--- src/rtl/daq_pkg.sv ---
// rtl/daq_pkg.sv - shared tags, L1A info field positions and FSM states for the DAQ frame builder
package daq_pkg;

    localparam logic [3:0] TAG_H0H1 = 4'hA;
    localparam logic [3:0] TAG_H2   = 4'hB;
    localparam logic [3:0] TAG_H3   = 4'hC;
    localparam logic [3:0] TAG_H4   = 4'hD;
    localparam logic [3:0] TAG_T0   = 4'hE;
    localparam logic [3:0] TAG_T1   = 4'hF;

    localparam int L1ACNT_LSB     = 0;
    localparam int L1AMCNT_LSB    = 24;
    localparam int OVCNT_LSB      = 36;
    localparam int L1A_MATCH_BIT  = 40;
    localparam int L1A_PHASE_BIT  = 41;
    localparam int OVRLAP_BIT     = 42;
    localparam int MULTI_OVLP_BIT = 43;

    localparam logic [2:0] ST_IDLE     = 3'd0;
    localparam logic [2:0] ST_INFO_RD  = 3'd1;
    localparam logic [2:0] ST_INFO_CAP = 3'd2;
    localparam logic [2:0] ST_HDR      = 3'd3;
    localparam logic [2:0] ST_CH_RD    = 3'd4;
    localparam logic [2:0] ST_CH_CAP   = 3'd5;
    localparam logic [2:0] ST_TRL      = 3'd6;

    function automatic logic [15:0] hdr_word(input logic [2:0]  idx,
                                             input logic [43:0] info,
                                             input logic [6:0]  smax);
        logic [15:0] w;
        case (idx)
            3'd0:    w = {TAG_H0H1, info[L1ACNT_LSB + 12 +: 12]};
            3'd1:    w = {TAG_H0H1, info[L1ACNT_LSB +: 12]};
            3'd2:    w = {TAG_H2, info[L1AMCNT_LSB +: 12]};
            3'd3:    w = {TAG_H3, 5'b0, smax};
            default: w = {TAG_H4, 4'b0, info[MULTI_OVLP_BIT], info[OVRLAP_BIT],
                          info[L1A_PHASE_BIT], info[L1A_MATCH_BIT], info[OVCNT_LSB +: 4]};
        endcase
        return w;
    endfunction

endpackage

--- src/rtl/daq_out_slot.sv ---
// rtl/daq_out_slot.sv - single valid/ready output register with frame checksum and data-word count
module daq_out_slot (
    input  logic        CLK40,
    input  logic        srst,
    input  logic        clr,
    input  logic        load,
    input  logic        is_data,
    input  logic [15:0] ld_data,
    input  logic        ld_sof,
    input  logic        ld_eof,
    input  logic        out_rdy,
    output logic        slot_free,
    output logic [15:0] out_data,
    output logic        out_vld,
    output logic        out_sof,
    output logic        out_eof,
    output logic [11:0] cks,
    output logic [11:0] wc
);

    logic        vld_q, vld_d;
    logic [15:0] data_q, data_d;
    logic        sof_q, sof_d;
    logic        eof_q, eof_d;
    logic [11:0] cks_q, cks_d;
    logic [11:0] wc_q, wc_d;

    assign slot_free = !vld_q || out_rdy;

    always_comb begin
        vld_d  = vld_q;
        data_d = data_q;
        sof_d  = sof_q;
        eof_d  = eof_q;
        cks_d  = cks_q;
        wc_d   = wc_q;
        if (clr) begin
            cks_d = '0;
            wc_d  = '0;
        end
        // Callers only assert load when slot_free, so a stalled word is never overwritten.
        if (load) begin
            vld_d  = 1'b1;
            data_d = ld_data;
            sof_d  = ld_sof;
            eof_d  = ld_eof;
            cks_d  = cks_q ^ ld_data[11:0];
            if (is_data) begin
                wc_d = wc_q + 12'd1;
            end
        end else if (out_rdy) begin
            vld_d = 1'b0;
            sof_d = 1'b0;
            eof_d = 1'b0;
        end
    end

    always_ff @(posedge CLK40 or posedge srst) begin
        if (srst) begin
            vld_q  <= 1'b0;
            data_q <= '0;
            sof_q  <= 1'b0;
            eof_q  <= 1'b0;
            cks_q  <= '0;
            wc_q   <= '0;
        end else begin
            vld_q  <= vld_d;
            data_q <= data_d;
            sof_q  <= sof_d;
            eof_q  <= eof_d;
            cks_q  <= cks_d;
            wc_q   <= wc_d;
        end
    end

    assign out_data = data_q;
    assign out_vld  = vld_q;
    assign out_sof  = sof_q;
    assign out_eof  = eof_q;
    assign cks      = cks_q;
    assign wc       = wc_q;

endmodule

--- src/rtl/daq_frame_builder.sv ---
// rtl/daq_frame_builder.sv - drains L1A info and channel FIFOs into a framed 16-bit word stream
module daq_frame_builder
    import daq_pkg::*;
#(
    parameter int NCH       = 16,
    parameter int HDR_WORDS = 5
) (
    input  logic              CLK40,
    input  logic              srst,
    input  logic              RDY,
    input  logic [43:0]       L1A_SMP_OUT,
    input  logic [12*NCH-1:0] DOUT_16CH,
    input  logic [NCH-1:0]    CH_EMPTY,
    input  logic [6:0]        SAMP_MAX,
    input  logic              OUT_RDY,
    output logic              L1A_RD_EN,
    output logic [NCH-1:0]    RD_ENA,
    output logic [15:0]       OUT_DATA,
    output logic              OUT_VLD,
    output logic              OUT_SOF,
    output logic              OUT_EOF,
    output logic              BUSY,
    output logic              UNDERFLOW
);

    localparam logic [3:0] CH_LAST  = 4'(NCH - 1);
    localparam logic [2:0] HDR_LAST = 3'(HDR_WORDS - 1);

    logic [2:0]  state_q, state_d;
    logic [6:0]  smax_q, smax_d;
    logic [43:0] info_q, info_d;
    logic [2:0]  hidx_q, hidx_d;
    logic [3:0]  ch_q, ch_d;
    logic [6:0]  smp_q, smp_d;
    logic        tidx_q, tidx_d;
    logic        underflow_q, underflow_d;

    logic        slot_free;
    logic        clr, load, is_data, ld_sof, ld_eof, adv;
    logic [15:0] ld_data;
    logic [11:0] cks, wc;
    logic [11:0] ch_word;

    assign ch_word = DOUT_16CH[12*ch_q +: 12];

    always_comb begin
        state_d     = state_q;
        smax_d      = smax_q;
        info_d      = info_q;
        hidx_d      = hidx_q;
        ch_d        = ch_q;
        smp_d       = smp_q;
        tidx_d      = tidx_q;
        underflow_d = underflow_q;
        clr         = 1'b0;
        load        = 1'b0;
        is_data     = 1'b0;
        ld_data     = '0;
        ld_sof      = 1'b0;
        ld_eof      = 1'b0;
        adv         = 1'b0;

        case (state_q)
            ST_IDLE: begin
                smax_d = SAMP_MAX;
                if (RDY) begin
                    state_d = ST_INFO_RD;
                    clr     = 1'b1;
                end
            end
            ST_INFO_RD: state_d = ST_INFO_CAP;
            ST_INFO_CAP: begin
                info_d  = L1A_SMP_OUT;
                hidx_d  = '0;
                state_d = ST_HDR;
            end
            ST_HDR: begin
                if (slot_free) begin
                    load    = 1'b1;
                    ld_data = hdr_word(hidx_q, info_q, smax_q);
                    ld_sof  = (hidx_q == 3'd0);
                    if (hidx_q == HDR_LAST) begin
                        hidx_d  = '0;
                        ch_d    = '0;
                        smp_d   = '0;
                        state_d = ST_CH_RD;
                    end else begin
                        hidx_d = hidx_q + 3'd1;
                    end
                end
            end
            ST_CH_RD: begin
                // The read is issued regardless of the slot; the FIFO output holds until captured.
                if (!CH_EMPTY[ch_q]) begin
                    state_d = ST_CH_CAP;
                end else if (slot_free) begin
                    load        = 1'b1;
                    is_data     = 1'b1;
                    ld_data     = {ch_q, 12'hFFF};
                    underflow_d = 1'b1;
                    adv         = 1'b1;
                end
            end
            ST_CH_CAP: begin
                if (slot_free) begin
                    load    = 1'b1;
                    is_data = 1'b1;
                    ld_data = {ch_q, ch_word};
                    adv     = 1'b1;
                end
            end
            ST_TRL: begin
                if (slot_free) begin
                    load = 1'b1;
                    if (!tidx_q) begin
                        ld_data = {TAG_T0, wc};
                        tidx_d  = 1'b1;
                    end else begin
                        ld_data = {TAG_T1, cks};
                        ld_eof  = 1'b1;
                        tidx_d  = 1'b0;
                        state_d = ST_IDLE;
                    end
                end
            end
            default: state_d = ST_IDLE;
        endcase

        if (adv) begin
            if (smp_q == smax_q) begin
                smp_d = '0;
                if (ch_q == CH_LAST) begin
                    ch_d    = '0;
                    tidx_d  = 1'b0;
                    state_d = ST_TRL;
                end else begin
                    ch_d    = ch_q + 4'd1;
                    state_d = ST_CH_RD;
                end
            end else begin
                smp_d   = smp_q + 7'd1;
                state_d = ST_CH_RD;
            end
        end
    end

    always_ff @(posedge CLK40 or posedge srst) begin
        if (srst) begin
            state_q     <= ST_IDLE;
            smax_q      <= '0;
            info_q      <= '0;
            hidx_q      <= '0;
            ch_q        <= '0;
            smp_q       <= '0;
            tidx_q      <= 1'b0;
            underflow_q <= 1'b0;
        end else begin
            state_q     <= state_d;
            smax_q      <= smax_d;
            info_q      <= info_d;
            hidx_q      <= hidx_d;
            ch_q        <= ch_d;
            smp_q       <= smp_d;
            tidx_q      <= tidx_d;
            underflow_q <= underflow_d;
        end
    end

    always_comb begin
        RD_ENA = '0;
        if (state_q == ST_CH_RD && !CH_EMPTY[ch_q]) begin
            RD_ENA[ch_q] = 1'b1;
        end
    end

    assign L1A_RD_EN = (state_q == ST_INFO_RD);
    assign BUSY      = (state_q != ST_IDLE);
    assign UNDERFLOW = underflow_q;

    daq_out_slot u_out_slot (
        .CLK40     (CLK40),
        .srst      (srst),
        .clr       (clr),
        .load      (load),
        .is_data   (is_data),
        .ld_data   (ld_data),
        .ld_sof    (ld_sof),
        .ld_eof    (ld_eof),
        .out_rdy   (OUT_RDY),
        .slot_free (slot_free),
        .out_data  (OUT_DATA),
        .out_vld   (OUT_VLD),
        .out_sof   (OUT_SOF),
        .out_eof   (OUT_EOF),
        .cks       (cks),
        .wc        (wc)
    );

endmodule

--- config.mk ---
export PLATFORM = asap7
export DESIGN_NAME = daq_frame_builder
export DESIGN_NICKNAME = d
export VERILOG_FILES = /design/src/rtl/daq_pkg.sv /design/src/rtl/daq_out_slot.sv /design/src/rtl/daq_frame_builder.sv
export SDC_FILE = /design/constraint.sdc
export NUM_CORES = 1
export LEC_CHECK = 0
export BUFFER_PORTS_ARGS = -buffer_cell BUFx4_ASAP7_75t_R
export CAP_MARGIN = 25
export CORE_MARGIN = 1
export CORE_UTILIZATION = 45
export CORNER = TC
export DETAILED_ROUTE_END_ITERATION = 10
export GPL_ROUTABILITY_DRIVEN = 0
export MAX_ROUTING_LAYER = M5
export PLACE_DENSITY = 0.72
export SLEW_MARGIN = 30
export SYNTH_ARGS = -nofsm -noshare
export SYNTH_HDL_FRONTEND = slang
export SYNTH_SLANG_ARGS = --single-unit
--- constraint.sdc ---
# times in ps, capacitances in fF
create_clock -name CLK40 -period 410 [get_ports CLK40]
set_input_delay 82 -clock CLK40 [delete_from_list [all_inputs] [get_ports CLK40]]
set_output_delay 82 -clock CLK40 [all_outputs]
set_load 5 [all_outputs]
--- asap7_excerpts/config.mk ---
# Excerpt of asap7/config.mk
# The design's config.mk overrides what is set with ?=.
export DONT_USE_CELLS          = *x1p*_ASAP7* *xp*_ASAP7*
export DONT_USE_CELLS          += SDF* ICG*
export PLACE_DENSITY ?= 0.60
export MIN_ROUTING_LAYER       ?= M2
export MIN_CLK_ROUTING_LAYER   ?= M4
export MAX_ROUTING_LAYER       ?= M7
--- asap7_excerpts/tech.lef ---
# Excerpt of asap7/lef/asap7_tech_1x_201209.lef
LAYER M2
  TYPE ROUTING ;
  DIRECTION HORIZONTAL ;
  WIDTH 0.018 ;
  PITCH 0.045 0.036 ;
END M2
LAYER M3
  TYPE ROUTING ;
  DIRECTION VERTICAL ;
  PITCH 0.036 ;
  WIDTH 0.018 ;
END M3
LAYER M4
  TYPE ROUTING ;
  DIRECTION HORIZONTAL ;
  PITCH 0.048 ;
  WIDTH 0.024 ;
END M4
LAYER M5
  TYPE ROUTING ;
  DIRECTION VERTICAL ;
  PITCH 0.048 ;
  WIDTH 0.024 ;
END M5
LAYER M6
  TYPE ROUTING ;
  DIRECTION HORIZONTAL ;
  PITCH 0.064 ;
  WIDTH 0.032 ;
END M6
LAYER M7
  TYPE ROUTING ;
  DIRECTION VERTICAL ;
  PITCH 0.064 ;
  WIDTH 0.032 ;
  TYPE ROUTING ;
  DIRECTION VERTICAL ;
END M7
# Excerpt of asap7/lef/asap7sc7p5t_28_R_1x_220121a.lef
SITE asap7sc7p5t
  CLASS CORE ;
  SIZE 0.054 BY 0.270 ;
END asap7sc7p5t
--- asap7_excerpts/setRC.tcl ---
# Excerpt of asap7/setRC.tcl
# kohm/um and fF/um, for estimates until the routed wires are extracted.
set_layer_rc -layer M2 -resistance 4.62311E-02 -capacitance 1.84542E-01
set_layer_rc -layer M3 -resistance 3.63251E-02 -capacitance 1.53955E-01
set_layer_rc -layer M4 -resistance 2.03083E-02 -capacitance 1.89434E-01
set_layer_rc -layer M5 -resistance 1.93005E-02 -capacitance 1.71593E-01
set_layer_rc -layer M6 -resistance 1.18619E-02 -capacitance 1.76146E-01
set_layer_rc -layer M7 -resistance 1.25311E-02 -capacitance 1.47030E-01
set_wire_rc -signal -resistance 3.23151E-02 -capacitance 1.73323E-01
set_wire_rc -clock -resistance 5.13971E-02 -capacitance 1.44549E-01
--- asap7_excerpts/cells.lib ---
/* An excerpt, not the whole library; the values are those that the flow read. It holds, for a
   selection of cell families, the type with the most total area after synthesis of run 1. It also
   covers part of the worst setup path after layout of run 1. Some of that path's arcs have their
   delay table, with only the index points near the path's slews and loads. Where several tables fit
   an arc's edges, the slowest sets its delay; tables that set no delay on this path are left out.
   The other tables are samples, cut to their first index points. Units and nominal conditions, the
   same in each file, are given once. Everything else is left out. */
/* asap7/lib/NLDM/asap7sc7p5t_AO_RVT_TT_nldm_211120.lib.gz */
library (asap7sc7p5t_AO_RVT_TT_nldm_211120) {
  delay_model : table_lookup;
  capacitive_load_unit (1,ff);
  leakage_power_unit : "1pW";
  time_unit : "1ps";
  voltage_unit : "1V";
  nom_temperature : 25;
  nom_voltage : 0.7;
  operating_conditions (PVT_0P7V_25C) {
    process : 1;
    temperature : 25;
    voltage : 0.7;
  }
  lu_table_template (delay_template_7x7_x1) {
    variable_1 : input_net_transition;
    variable_2 : total_output_net_capacitance;
  }
  cell (AO21x1_ASAP7_75t_R) {
    area : 0.08748;
    leakage_power () {
      value : 121.333;
    }
    pin (Y) {
      direction : output;
      function : "(A1 * A2) + (B)";
      timing () {
        related_pin : "B";
        timing_sense : positive_unate;
        timing_type : combinational;
        when : "(!A1 * A2)";
        cell_fall (delay_template_7x7_x1) {
          index_1 ("5, 10, 20");
          index_2 ("0.72, 1.44, 2.88");
          values ( \
            "20.81, 23.8612, 29.1279", \
            "22.0584, 25.1099, 30.3734", \
            "24.6174, 27.6486, 32.9208" \
          );
        }
      }
    }
    pin (A1) {
      direction : input;
      capacitance : 0.556025;
      rise_capacitance : 0.556025;
      fall_capacitance : 0.547479;
    }
    pin (A2) {
      direction : input;
      capacitance : 0.57002;
      rise_capacitance : 0.57002;
      fall_capacitance : 0.56961;
    }
    pin (B) {
      direction : input;
      capacitance : 0.570737;
      rise_capacitance : 0.56451;
      fall_capacitance : 0.570737;
    }
  }
}
/* asap7/lib/NLDM/asap7sc7p5t_INVBUF_RVT_TT_nldm_220122.lib.gz */
library (asap7sc7p5t_INVBUF_RVT_TT_nldm_211120) {
  lu_table_template (delay_template_7x7_x1) {
    variable_1 : input_net_transition;
    variable_2 : total_output_net_capacitance;
  }
  cell (BUFx6f_ASAP7_75t_R) {
    area : 0.1458;
    pin (Y) {
      direction : output;
      function : "A";
      timing () {
        related_pin : "A";
        timing_sense : positive_unate;
        timing_type : combinational;
        cell_fall (delay_template_7x7_x1) {
          index_1 ("20, 40, 80, 160");
          index_2 ("5.76, 11.52");
          values ( \
            "23.4789, 27.2467", \
            "29.6023, 33.501", \
            "38.1133, 42.1747", \
            "49.6562, 54.0969" \
          );
        }
      }
    }
    pin (A) {
      direction : input;
      capacitance : 1.20287;
      rise_capacitance : 1.20169;
      fall_capacitance : 1.20287;
    }
  }
  cell (INVx1_ASAP7_75t_R) {
    area : 0.04374;
    leakage_power () {
      value : 51.1588;
    }
    pin (Y) {
      direction : output;
      function : "!A";
    }
    pin (A) {
      direction : input;
      capacitance : 0.619928;
      rise_capacitance : 0.619928;
      fall_capacitance : 0.619647;
    }
  }
}
/* asap7/lib/NLDM/asap7sc7p5t_OA_RVT_TT_nldm_211120.lib.gz */
library (asap7sc7p5t_OA_RVT_TT_nldm_211120) {
  lu_table_template (delay_template_7x7_x1) {
    variable_1 : input_net_transition;
    variable_2 : total_output_net_capacitance;
  }
  cell (OA211x2_ASAP7_75t_R) {
    area : 0.11664;
    leakage_power () {
      value : 158.446;
    }
    pin (Y) {
      direction : output;
      function : "(A1 * B * C) + (A2 * B * C)";
      timing () {
        related_pin : "B";
        timing_sense : positive_unate;
        timing_type : combinational;
        when : "(A1 * !A2 * C)";
        cell_rise (delay_template_7x7_x1) {
          index_1 ("10, 20, 40");
          index_2 ("2.88, 5.76");
          values ( \
            "32.3016, 39.224", \
            "34.6914, 41.607", \
            "39.3389, 46.2939" \
          );
        }
      }
    }
    pin (A1) {
      direction : input;
      capacitance : 0.488092;
      rise_capacitance : 0.483123;
      fall_capacitance : 0.488092;
    }
    pin (A2) {
      direction : input;
      capacitance : 0.516908;
      rise_capacitance : 0.516651;
      fall_capacitance : 0.516908;
    }
    pin (B) {
      direction : input;
      capacitance : 0.393812;
      rise_capacitance : 0.393812;
      fall_capacitance : 0.387549;
    }
    pin (C) {
      direction : input;
      capacitance : 0.404454;
      rise_capacitance : 0.404454;
      fall_capacitance : 0.395856;
    }
  }
}
/* asap7/lib/NLDM/asap7sc7p5t_SEQ_RVT_TT_nldm_220123.lib */
library (asap7sc7p5t_SEQ_RVT_TT_nldm_220123) {
  power_lut_template (passive_power_template_7x1) {
    variable_1 : input_transition_time;
  }
  cell (DFFASRHQNx1_ASAP7_75t_R) {
    area : 0.37908;
    leakage_power () {
      value : 288.555;
    }
    pin (QN) {
      direction : output;
      function : "IQN";
    }
    pin (CLK) {
      direction : input;
      capacitance : 0.462899;
      rise_capacitance : 0.462899;
      fall_capacitance : 0.461096;
      internal_power () {
        when : "(!D * !RESETN * !SETN * !QN)";
        rise_power (passive_power_template_7x1) {
          index_1 ("5, 10, 20");
          values ( \
            "0.267014, 0.264108, 0.259228" \
          );
        }
      }
    }
    pin (D) {
      direction : input;
      capacitance : 0.561679;
      rise_capacitance : 0.561679;
      fall_capacitance : 0.558755;
    }
    pin (RESETN) {
      direction : input;
      capacitance : 0.73979;
      rise_capacitance : 0.73979;
      fall_capacitance : 0.737324;
    }
    pin (SETN) {
      direction : input;
      capacitance : 1.07945;
      rise_capacitance : 1.07724;
      fall_capacitance : 1.07945;
    }
    ff (IQN,IQNN) {
      clear : "!SETN";
      clocked_on : "CLK";
      next_state : "!D";
      preset : "!RESETN";
    }
  }
}
/* asap7/lib/NLDM/asap7sc7p5t_SIMPLE_RVT_TT_nldm_211120.lib.gz */
library (asap7sc7p5t_SIMPLE_RVT_TT_nldm_211120) {
  lu_table_template (delay_template_7x7_x1) {
    variable_1 : input_net_transition;
    variable_2 : total_output_net_capacitance;
  }
  power_lut_template (power_template_7x7_x1) {
    variable_1 : input_transition_time;
    variable_2 : total_output_net_capacitance;
  }
  cell (AND2x2_ASAP7_75t_R) {
    area : 0.08748;
    pin (Y) {
      direction : output;
      function : "(A * B)";
      timing () {
        related_pin : "A";
        timing_sense : positive_unate;
        timing_type : combinational;
        cell_fall (delay_template_7x7_x1) {
          index_1 ("10, 20");
          index_2 ("1.44, 2.88");
          values ( \
            "21.725, 24.9537", \
            "25.4196, 28.5315" \
          );
        }
      }
    }
    pin (A) {
      direction : input;
      capacitance : 0.483326;
      rise_capacitance : 0.483326;
      fall_capacitance : 0.470103;
    }
    pin (B) {
      direction : input;
      capacitance : 0.526322;
      rise_capacitance : 0.526025;
      fall_capacitance : 0.526322;
    }
  }
  cell (NAND2x1_ASAP7_75t_R) {
    area : 0.08748;
    leakage_power () {
      value : 91.2355;
    }
    pin (Y) {
      direction : output;
      function : "(!A) + (!B)";
      internal_power () {
        related_pin : "B";
        rise_power (power_template_7x7_x1) {
          index_1 ("5, 10, 20");
          index_2 ("0.72, 1.44, 2.88");
          values ( \
            "0.193895, 0.201608, 0.207855", \
            "0.186267, 0.19231, 0.1993", \
            "0.178721, 0.183319, 0.190284" \
          );
        }
      }
    }
    pin (A) {
      direction : input;
      capacitance : 0.990183;
      rise_capacitance : 0.990183;
      fall_capacitance : 0.953971;
    }
    pin (B) {
      direction : input;
      capacitance : 0.990331;
      rise_capacitance : 0.988843;
      fall_capacitance : 0.990331;
    }
  }
  cell (OR2x2_ASAP7_75t_R) {
    area : 0.08748;
    pin (Y) {
      direction : output;
      function : "(A) + (B)";
      timing () {
        related_pin : "A";
        timing_sense : positive_unate;
        timing_type : combinational;
        cell_fall (delay_template_7x7_x1) {
          index_1 ("10, 20");
          index_2 ("1.44, 2.88");
          values ( \
            "24.6665, 28.09", \
            "27.2694, 30.695" \
          );
        }
      }
    }
    pin (A) {
      direction : input;
      capacitance : 0.506717;
      rise_capacitance : 0.495458;
      fall_capacitance : 0.506717;
    }
    pin (B) {
      direction : input;
      capacitance : 0.520764;
      rise_capacitance : 0.520764;
      fall_capacitance : 0.519559;
    }
  }
}
# Word level (Yosys, flattened, before mapping)
# Cells that the tools add are included.
# word_totals
elab_cells,125
rom_bits,0
n_memories,0
latch_bits,0
mem_bits_rw,0
output_inout_bits,38
regBits,113
in_bits,263
# classes
n_bitwise,1
magnitude_cmp,2
eq_ne,20
mux,63
n_reduce_logical,19
div,0
n_shift,1
n_addsub,4
mul,1
# ops
cell,count
$shiftx A192 B9 Y12,1
$mux W16,6
$pmux W16 S4,1
$mux W12,5
$pmux W15 S4,1
$mux W7,5
$mux W3,10
$mux W4,6
$mux W1,21
$pmux W3 S7,1
$ne A3 B3 Y1 const B,6
$mux W13,1
$add A12 B1 Y12 const B,1
$eq A3 B2 Y1 const B,4
$eq A3 B3 Y1 const B,4
$reduce_bool A2 Y1,6
$xor A12 B12 Y12,1
$add A7 B1 Y7 const B,1
$eq A7 B7 Y1,1
$reduce_and A7 Y1,1
$eq A3 B1 Y1 const B,2
$logic_not A3 Y1,2
$mul A2 B4 Y6 const A,1
$pmux W3 S2,1
other kinds (17),22

# Longest topological paths before layout
# Gate-level depths: netlist of run 1.
# logic_depth
word_depth,7
depth_mapped,10
ltp_nobuf,7

# By module
# A second synthesis of run 1 with hierarchy kept.
# unflattened
hier_cells,1111
area_unflattened_um2,134.734
# modules_own_cells
module,area_each_um2,seq_area_each_um2,n_inst,cells_each
daq_frame_builder,102.293,26.536,1,881
daq_out_slot,32.440,16.300,1,230

# Least setup slack after synthesis of run 1
# No wires, ideal clock.
# synth_path
kind,flip-flop to output port
startpoint,register ch_q[3]
endpoint,output port RD_ENA[10]
path_stages_with_launch,9
path_buffers,1
arrival_ps,287.7
setup_slack_ps,40.3
required_ps,328.0
path_cell_list,DFFASRHQNx1 > BUFx4f > AND2x2 > OA211x2 > AOI211x1 > NAND3x1 > OA211x2 > AND3x1 > AND2x2
# synth_via
elab_chain_len,5
elab_cells_between_ends,10
cone_classes,order compare (2); mux (5); reduce/logical (3)
# synth_rtl
item,line,rtl
start: declaration,daq_frame_builder.sv:33,"logic [3:0] ch_q, ch_d;"
start signal: assignment,daq_frame_builder.sv:162,ch_q <= ch_d;
"$lt A4 B5 Y1 (implied by the code), or another cell as far along",daq_frame_builder.sv:172,RD_ENA[ch_q] = 1'b1;
$logic_and A1 B1 Y1 (implied by the code) or $mux W1 (tied branches),"daq_frame_builder.sv:172, daq_frame_builder.sv:171",
$mux W1 (implied by the code) or $logic_not A1 Y1 (tied branches),"daq_frame_builder.sv:172, daq_frame_builder.sv:171",
$demux W1 S4 or $logic_and A1 B1 Y1 (tied branches),"daq_frame_builder.sv:172, daq_frame_builder.sv:171",
$mux W16 (*),daq_frame_builder.sv:171,if (state_q == ST_CH_RD && !CH_EMPTY[ch_q]) begin
end: declaration,daq_frame_builder.sv:17,"output logic [NCH-1:0] RD_ENA,"
# Every way passes the cells marked *; elsewhere a longest branch is shown, timed or not. The select of a mux whose other input is x is not followed.

# Final worst setup path of run 1
# layout_path
startpoint,register ch_q[1]
endpoint,output port RD_ENA[13]
# The elaborated chain is that of the path after synthesis.

# Cells and area after synthesis of run 1, for the excerpt's cell types
# synth_cells_by_type
lib_cell,count,total_area_um2
DFFASRHQNx1,113,42.836
NAND2x1,167,14.609
OA211x2,97,11.314
AO21x1,102,8.923
INVx1,141,6.167
AND2x2,55,4.811
OR2x2,36,3.149
BUFx6f,1,0.146
other types (31),403,42.049
total,1115,134.005

# Worst setup path after layout of run 1, arc by arc
# With extracted wires. A load is pins plus wire; the timer also models wire resistance, so a delay can differ from the table's value at that load.
# layout_launch
kind,flip-flop to output port
launch_clock_arrival_ps,83.5
# layout_arcs
lib_cell,arc,edge_in_out,input_wire_delay_ps,input_transition_ps,fanout,load_cap_fF,arc_delay_ps,out_arrival_ps
DFFASRHQNx1,CLK to QN,rise to fall,0.0,14.7,3,3.56,73.5,157.0
BUFx6f,A to Y,fall to fall,0.3,43.7,8,7.50,31.0,188.2
AND2x2,A to Y,fall to fall,1.6,16.1,1,0.67,22.3,212.1
AO21x1,B to Y,fall to fall,0.1,7.4,2,1.39,24.2,236.3
OR2x2,A to Y,fall to fall,0.1,14.4,2,2.42,28.0,264.5
NAND3x1,A to Y,fall to rise,0.2,14.7,1,0.57,12.2,276.9
OA211x2,B to Y,rise to rise,0.0,21.4,4,5.44,40.6,317.6
AND3x4,B to Y,rise to rise,0.9,32.9,4,4.96,36.8,355.3
AND2x4,B to Y,rise to rise,0.6,20.8,1,1.59,21.9,377.8
BUFx6f,A to Y,rise to rise,0.2,11.1,1,5.28,18.5,396.5
# layout_capture
arrival_ps,397.1
required_ps,328.0
setup_slack_ps,-69.1

==> impl_metrics.ini, run 1 <==
[synthesis]
synthesis.area_um2 = 134
async_flop_share_pct = 100
synth.yosys.seq_area_share_pct = 32.0
yosys_warnings = 1
synthFlopType = DFFASRHQNx1
synth_top_area_cell = DFFASRHQNx1
ys_top_cells_by_area = DFFASRHQNx1 (32%), NAND2x1 (11%), OA211x2 (8.4%), OA21x2 (6.7%), AO21x1 (6.7%)
ys_types = 39
postSynthCellCount = 1115
synth.top_cell.area_share_pct = 32.0
ys_ff_latch = 113
syn_area_per_cell_um2 = 0.120

[worst_setup_path]
slowest_delay_ps = 74
crit_chain = BUFx6f -> AND2x2 -> AO21x1 -> OR2x2 -> NAND3x1 -> OA211x2 -> AND3x4 -> AND2x4 -> BUFx6f
cp.required_ps = 328
slowest_stage = DFFASRHQNx1
end_kind = output pin
worst-r2r-cell-count = 8
crit_top_cell = BUFx6f
startpoint_type = flop
cp_max_fo = 8
cp.arrival_ps = 397
crit_type = flop to output pin
reg2reg_to = u_out_slot.cks[9]$_DFFE_PP0P_
r2r-start = ch_q[0]$_DFF_PP0_
r2r_slack_ps = -0.2
worstSetupStartpoint = ch_q[1]$_DFF_PP0_

[timing]
slew_headroom_pct = 46.2
maxSlewViolCount = 0
finalSetupViolations = 18
max_freq_mhz = 2090
rsz0062_at_grt = yes
final_hold_viol_count = 0
post-route-worst-setup-slack_ps = -69.1
tightest_slew_ps = 172
hold_ws_ps = 26.8
min_period_over_period_pct = 117
fin_skew_ps = 6.44
finalCriticalPeriod_ps = 479

[routing]
drc = 0
m3_length_um = 1800
drt_first_iter_violations = 325
wl_m4_um = 576
drt-m2-wl_um = 1450
final_antenna_net_count = 0
routed_via_density = 7.28
dr.pass1.iters = 4
wl_per_cell_um = 2.43
num_vias = 12088
routed_wl_um = 4040

[clock_tree]
cts_tree = done
clk-insertion-delay-late_ps = 85
cts_buffers = 17
clkTransAtPathRegs_ps = 16
htree_num_levels = 4
root_buffer = BUFx4
cts.sinks = 113
clk_path_buf_depth = 2

[placement]
place_area_um2 = 171
portBuffers = 300
hpwlAfterDp_um = 3100
place_ws_ps = 5.74

[run]
drv_cap = 0

[finish]
fin_area_um2 = 182
fill_cells = 1570
layout-drive-gt1-share_pct = 45.5
syn_to_final_growth_pct = 35.8
seqCellArea_um2 = 42.8
utilization_pct = 62.1
diodes = 0
final_common_cell = BUFx4
mostFrequentLayoutCells = BUFx4 (285), NAND2x1 (166), INVx1 (140)
multi_input_area_um2 = 79.8
nets = 1785

[power]
ir_drop_uv = 5150
finalPower_uw = 2880
power_density_nw_per_um2 = 15800
p_leak_uw = 0.156

[global_route]
grt_pass1_vias = 10750
grt-ovfl-total = 0
grt_max_degree = 165
grt_use_total_pct = 16.6
grt_pass1_wl_um = 5860

[floorplan]
core_um2 = 293
io_pins = 301
die_y_um = 19.3
dieArea_um2 = 371
fp.dieW_um = 19.3
rows = 63
initial_core_util_pct = 45.7

[run_status]
status = finished, violations left
violations = negative setup slack

[hold_path]
hold_path.class = input port to flop
min_from = L1A_SMP_OUT[27]
worst_hold_path.endpoint = info_q[27]$_DFFE_PP0P_
whs_path_depth = 2
-- logic make-up (layout without fill, tap and decap cells) --
| group | Yosys count | count (layout) | share of synthesized area [%] |
|---|---|---|---|
| other | 1 | 113 | 0.0326 |
| buffers and inverters | 224 | 532 | 9.34 |
| AOI/OAI and AO/OA | 387 | 387 | 31.3 |
| xor gates and xnor gates | 10 | 10 | 1.20 |
| and+or+nand+nor | 380 | 380 | 26.2 |
| DFF | 113 | 113 | 32.0 |
-- layer usage --
layer  GRT usage (%)  part of all wire, %
M3              22.9                   44
M2              29.3                   36
M6                 -                    0
M4              6.46                   14
M5              4.50                  5.4
M7                 -                    0
-- Yosys cell counts (7+ instances only) --
| library cell | n |
|---|---|
| AND2x2 | 55 |
| AND3x1 | 24 |
| AND4x1 | 12 |
| AO21x1 | 102 |
| AO32x1 | 14 |
| AOI21x1 | 7 |
| BUFx2 | 65 |
| BUFx3 | 14 |
| DFFASRHQNx1 | 113 |
| INVx1 | 141 |
| NAND2x1 | 167 |
| NOR2x1 | 21 |
| NOR3x1 | 7 |
| OA211x2 | 97 |
| OA21x2 | 88 |
| OA22x2 | 8 |
| OAI21x1 | 50 |
| OR2x2 | 36 |
| OR3x1 | 20 |
| OR4x1 | 15 |
| OR5x1 | 10 |
| XOR2x2 | 8 |
-- report_power, final --
part | internal [uW] | switching [uW] | total, uW
sequential | 526 | 130 | 656
combinational | 949 | 910 | 1860
clock | 207 | 160 | 368
total | 1680 | 1200 | 2880
-- worst max-delay path, delay by kind of cell, from the launching register on --
kind	cells	cell delay (ps)
AO/OA/AOI/OAI	2	65
buffers and inverters	2	50
flip-flops	1	74
AND/OR/NAND/NOR	5	121
-- final cells by class --
| type | instances | area share (%) |
|---|---|---|
| Tap cell | 126 | 2.02 |
| Inverter | 143 | 3.48 |
| Sequential cell | 113 | 23.5 |
| Multi-Input combinational cell | 777 | 43.8 |
| Clock buffer | 19 | 2.08 |
| Clock inverter | 13 | 0.793 |
| Tie cell | 113 | 2.72 |
| Timing Repair Buffer | 357 | 21.5 |
-- through the flow --
step | cells | TNS, ps
final | 1661 | -1062
after CTS | 1646 | -1029
after detailed placement | 1608 | 0
after global placement | 1608 | 0
after global routing | 1661 | -1223
after floorplan | 1227 | 0
-- flip-flops by register name (all words and copies together) (netlist names) --
name                 flops
ch_q                     4
state_q                  3
UNDERFLOW                1
hidx_q                   3
smax_q                   7
u_out_slot.out_sof       1
u_out_slot.out_data     16
info_q                  44
smp_q                    7
u_out_slot.cks          12
tidx_q                   1
u_out_slot.out_vld       1
u_out_slot.wc           12
u_out_slot.out_eof       1
-- how the worst max path moves through the flow --
stage / end / slack (ps)
6_report: RD_ENA[13] / -69
5_1_grt: RD_ENA[13] / -79
4_1_cts: RD_ENA[5] / -67
3_5_place_dp: RD_ENA[5] / 6
3_3_place_gp: RD_ENA[13] / 9
2_1_floorplan: UNDERFLOW$_DFFE_PP0P_ / 26
-- timing repair --
action | CTS | global route
endpoints found under the hold margin | 0 | 0
setup buffers | 5 | 4
gates cloned | 1 | 9
pin swaps | 10 | 5
hold buffers | 0 | 0
gates resized for setup | 52 | 3
setup endpoints to repair | 16 | 39
Power figures use the tool's default switching activity.
==> inputs of run 2 (changes only) <==
clock period = 560 ps   (was 410 ps; I/O delays follow)
==> run 2 against run 1 <==
  * The run now ends clean
  * Non-clock buffer count is 41 lower
  * Sequential power is 25% lower
  * Final area down 3.8%
  * Combinational power shrank 34%
==> impl_metrics.ini, run 2 (same netlist as run 1, synthesis figures left out) <==
[floorplan]
rows = 63
fp.dieW_um = 19.3
die_y_um = 19.3
initial_core_util_pct = 45.7
dieArea_um2 = 371
core_um2 = 293
io_pins = 301

[hold_path]
hold_path.class = input port to async pin

[finish]
seqCellArea_um2 = 42.8
multi_input_area_um2 = 78.6
mostFrequentLayoutCells = BUFx4 (301), NAND2x1 (167), INVx1 (140)
fill_cells = 1716
diodes = 0
largest_register_ffs = 44
nets = 1744
final_common_cell = BUFx4
layout-drive-gt1-share_pct = 43.5
syn_to_final_growth_pct = 30.6
utilization_pct = 59.7
instances_no_fill = 1620
largest-register = info_q

[timing]
rsz0062_at_grt = no
max_freq_mhz = 1850
finalCriticalPeriod_ps = 542
final.setup.tns_ps = 0
final_hold_viol_count = 0
finalSetupViolations = 0
tightest_slew_ps = 192
slew_headroom_pct = 40.1
min_period_over_period_pct = 96.7
fin_skew_ps = 6.19
maxSlewViolCount = 0

[clock_tree]
clk_path_buf_depth = 2
post_cts_resized = 0
cts_tree = done
clk-insertion-delay-late_ps = 85
clkTransAtPathRegs_ps = 17
htree_num_levels = 4
root_buffer = BUFx4
cts_buffers = 17
cts.sinks = 113

[routing]
dr.pass1.iters = 4
highest_layer = M5
drt-m2-wl_um = 1410
routed_via_density = 7.35
drt_first_iter_violations = 405
wl_m4_um = 574
num_vias = 11902
wl_per_cell_um = 2.42
m3_length_um = 1720
routed_wl_um = 3920
final_antenna_net_count = 0
drc = 0

[power]
p_leak_uw = 0.143
power_density_nw_per_um2 = 11400
ir_drop_uv = 3540
finalPower_uw = 2000

[placement]
portBuffers = 300
hpwlAfterDp_um = 3080
placed_cells = 1583

[worst_setup_path]
reg2reg_to = u_out_slot.cks[3]$_DFFE_PP0P_
cp_max_fo = 7
r2r_slack_ps = 61
crit_type = flop to output pin
cp.arrival_ps = 430
worst-r2r-cell-count = 10
cp.required_ps = 448
startpoint_type = flop
r2r-start = ch_q[1]$_DFF_PP0_
end_kind = output pin

[run_status]
status = complete, no violations

[global_route]
grt_pass1_wl_um = 5820
grt_max_degree = 178
grt_use_total_pct = 16.5
grt-ovfl-total = 0
grt_pass1_vias = 10686

[run]
drv_cap = 0
-- run 2: changes by cell type in the layout (fill, tap and decap cells not counted), sizes merged --
cell     delta
CKINVDC     +1
BUF        -42
-- run 2: metal layers --
metal	vias to the layer above	GRT usage [%]
M1	4453	-
M2	6317	29.1
M3	944	22.9
M4	188	6.57
M5	0	4.15
M6	0	-
M7	-	-
-- run 2: worst max-delay path by stage --
| stage | from | to | slack, ps | cells after the start |
|---|---|---|---|---|
| 2_1_floorplan | CH_EMPTY[10] | RD_ENA[10] | 140 | 7 |
| 3_3_place_gp | CH_EMPTY[10] | RD_ENA[13] | 80 | 9 |
| 3_5_place_dp | CH_EMPTY[10] | RD_ENA[13] | 77 | 9 |
| 4_1_cts | ch_q[0]$_DFF_PP0_ | RD_ENA[13] | 19 | 8 |
| 5_1_grt | ch_q[0]$_DFF_PP0_ | RD_ENA[14] | 7 | 8 |
| 6_report | ch_q[0]$_DFF_PP0_ | RD_ENA[14] | 18 | 8 |
-- run 2: final cells by class --
class,instances,area share [%]
clock buffer,18,2.02
tap,126,2.10
clock inverter,14,1.11
multi-input combinational,777,44.9
sequential,113,24.5
inverter,143,3.61
tie,113,2.82
timing repair buffer,316,18.9
-- run 2: through the flow --
step / hold WS (ps) / worst slack [ps] / cell area (um^2)
finish: 42.1 / 18.5 / 175
detailed placement: 57.4 / 77.3 / 168
CTS: 55.0 / 19.4 / 174
global route: 37.7 / 6.87 / 175
global placement: 57.2 / 80.4 / 168
floorplan: 55.1 / 140 / 139
-- run 2: critical path, cell delays in order, from the launching register on --
cell	delay, ps
DFFASRHQNx1	83
AND2x2	34
OA211x2	36
AOI211x1	36
NAND3x1	16
OA211x2	50
AND3x1	31
AND2x2	24
BUFx4	31
-- run 2: repair_timing --
| action | CTS | global route |
|---|---|---|
| setup buffers | 2 | 0 |
| setup endpoints to repair | 12 | 0 |
| hold buffers | 0 | 0 |
-- run 2: power breakdown --
group,total (uW),internal (uW),switching [uW],leakage (uW)
sequential,491,385,106,0.0197
clock,272,147,125,0.00720
combinational,1230,611,622,0.116
total,2000,1140,853,0.143
==> inputs of run 3 (changes only) <==
GPL_TIMING_DRIVEN = 0   (was not set)
PLACE_DENSITY = 0.75   (was 0.72)
clock period = 440 ps   (was 560 ps; I/O delays follow)
==> run 3 against run 2 <==
  * The run now ends with negative setup slack unresolved
  * Sequential cell count is the same
  * Via count grew 5.2%
  * Sequential power grew 22%
  * Critical endpoint is now RD_ENA[13]
  * Clock power grew 22%
==> impl_metrics.ini, run 3 (same netlist as run 1, synthesis figures left out) <==
[worst_setup_path]
r2r-start = ch_q[1]$_DFF_PP0_
cp_max_fo = 5
worst-r2r-cell-count = 10
crit_type = flop to output pin
r2r_slack_ps = 31
cp.arrival_ps = 395
end_kind = output pin
startpoint_type = flop
reg2reg_to = u_out_slot.out_data[14]$_DFFE_PP0P_
cp.required_ps = 352

[global_route]
grt-ovfl-total = 0
grt_use_total_pct = 17.9
grt_max_degree = 39
grt_pass1_vias = 11234
grt_pass1_wl_um = 6250

[routing]
wl_per_cell_um = 2.50
dr.pass1.iters = 4
num_vias = 12525
drt_first_iter_violations = 317
routed_via_density = 7.37
routed_wl_um = 4250
final_antenna_net_count = 0
drc = 0

[floorplan]
initial_core_util_pct = 45.7
fp.dieW_um = 19.3
rows = 63
dieArea_um2 = 371
die_y_um = 19.3
core_um2 = 293
io_pins = 301

[timing]
post-route-worst-setup-slack_ps = -42.7
rsz0062_at_grt = yes
final_hold_viol_count = 0
max_freq_mhz = 2070
maxSlewViolCount = 0
hold_ws_ps = 14.7
finalSetupViolations = 16
finalCriticalPeriod_ps = 483
min_period_over_period_pct = 110
fin_skew_ps = 5.57
tightest_slew_ps = 89.1
slew_headroom_pct = 72.2

[placement]
placed_cells = 1656
portBuffers = 300
place_ws_ps = -0.754
hpwlAfterDp_um = 3520

[finish]
instances_no_fill = 1700
utilization_pct = 62.3
syn_to_final_growth_pct = 36.2
nets = 1824
largest_register_ffs = 44
mostFrequentLayoutCells = BUFx4 (285), NAND2x1 (167), INVx1 (138)
final_common_cell = BUFx4
diodes = 0
largest-register = info_q
layout-drive-gt1-share_pct = 46.8

[clock_tree]
cts_buffers = 17
cts.sinks = 113
clk-insertion-delay-late_ps = 85
cts_hold_buf = 0
htree_num_levels = 4
cts_tree = done
clk_path_buf_depth = 2
clkTransAtPathRegs_ps = 15
root_buffer = BUFx4

[power]
p_leak_uw = 0.155
power_density_nw_per_um2 = 14500
finalPower_uw = 2650
ir_drop_uv = 4490

[run_status]
status = finished, violations left
violations = negative setup slack

[hold_path]
hold_path.class = input port to async pin

[run]
drv_cap = 0
-- run 3: cell types whose count changed in the layout (fill, tap and decap cells not counted), moves of 12 or more --
cell,previous run,this run
AND2x2,55,43
AND2x4,0,12
BUFx2,0,63
BUFx3,9,24
BUFx4,301,285
BUFx6f,3,22
-- run 3: how the worst max path moves through the flow --
stage                      startpoint                                   to  slack [ps]
floorplan                        srst                UNDERFLOW$_DFFE_PP0P_          50
global placement                 srst  u_out_slot.out_data[11]$_DFFE_PP0P_         -66
detailed placement       CH_EMPTY[10]                            RD_ENA[6]        -0.8
CTS                 ch_q[1]$_DFF_PP0_                           RD_ENA[14]         -42
global route        ch_q[3]$_DFF_PP0_                           RD_ENA[14]         -54
finish              ch_q[1]$_DFF_PP0_                           RD_ENA[13]         -43
-- run 3: routing by layer --
metal	routed length, um	vias up	global-route usage [%]
M4	599	191	6.48
M6	0	0	-
M5	253	0	5.10
M3	1910	1074	25.5
M1	-	4613	-
M2	1490	6647	30.9
M7	0	-	-
-- run 3: critical path, stage by stage (launching register included) --
cell and delay [ps]:
DFFASRHQNx1 71, BUFx6f 30, AND2x4 19, AO21x1 26
OR2x2 28, NAND3x1 14, OA211x2 40, AND3x4 36
AND2x2 24, BUFx6f 19
-- run 3: timing repair --
| action | 4_1_cts | 5_1_grt |
|---|---|---|
| gates resized for setup | 53 | 9 |
| setup endpoints to repair | 16 | 17 |
| pin swaps | 5 | 7 |
| cloned | 1 | 0 |
| setup buffers | 10 | 1 |
-- run 3: stage by stage --
stage               area (um^2)  TNS [ps]
floorplan                   139         0
global placement            173     -6594
detailed placement          174     -2.77
CTS                         182      -627
global route                183      -809
finish                      183      -635
-- run 3: power by group --
group	leakage [uW]	total, uW	internal, uW	switching [uW]
clock	0.00684	333	183	150
sequential	0.0197	599	490	109
combinational	0.129	1720	846	873
total	0.155	2650	1520	1130
-- run 3: final cells by class --
| type | instances | area, um^2 |
|---|---|---|
| Tap cell | 126 | 3.67 |
| Timing Repair Buffer | 315 | 33.5 |
| Tie cell | 113 | 4.94 |
| Inverter | 143 | 6.39 |
| Multi-Input combinational cell | 777 | 79.8 |
| Fill cell | 1591 | 110 |
| Clock inverter | 14 | 1.52 |
| Sequential cell | 113 | 42.8 |
| Buffer | 81 | 6.34 |
| Clock buffer | 18 | 3.54 |
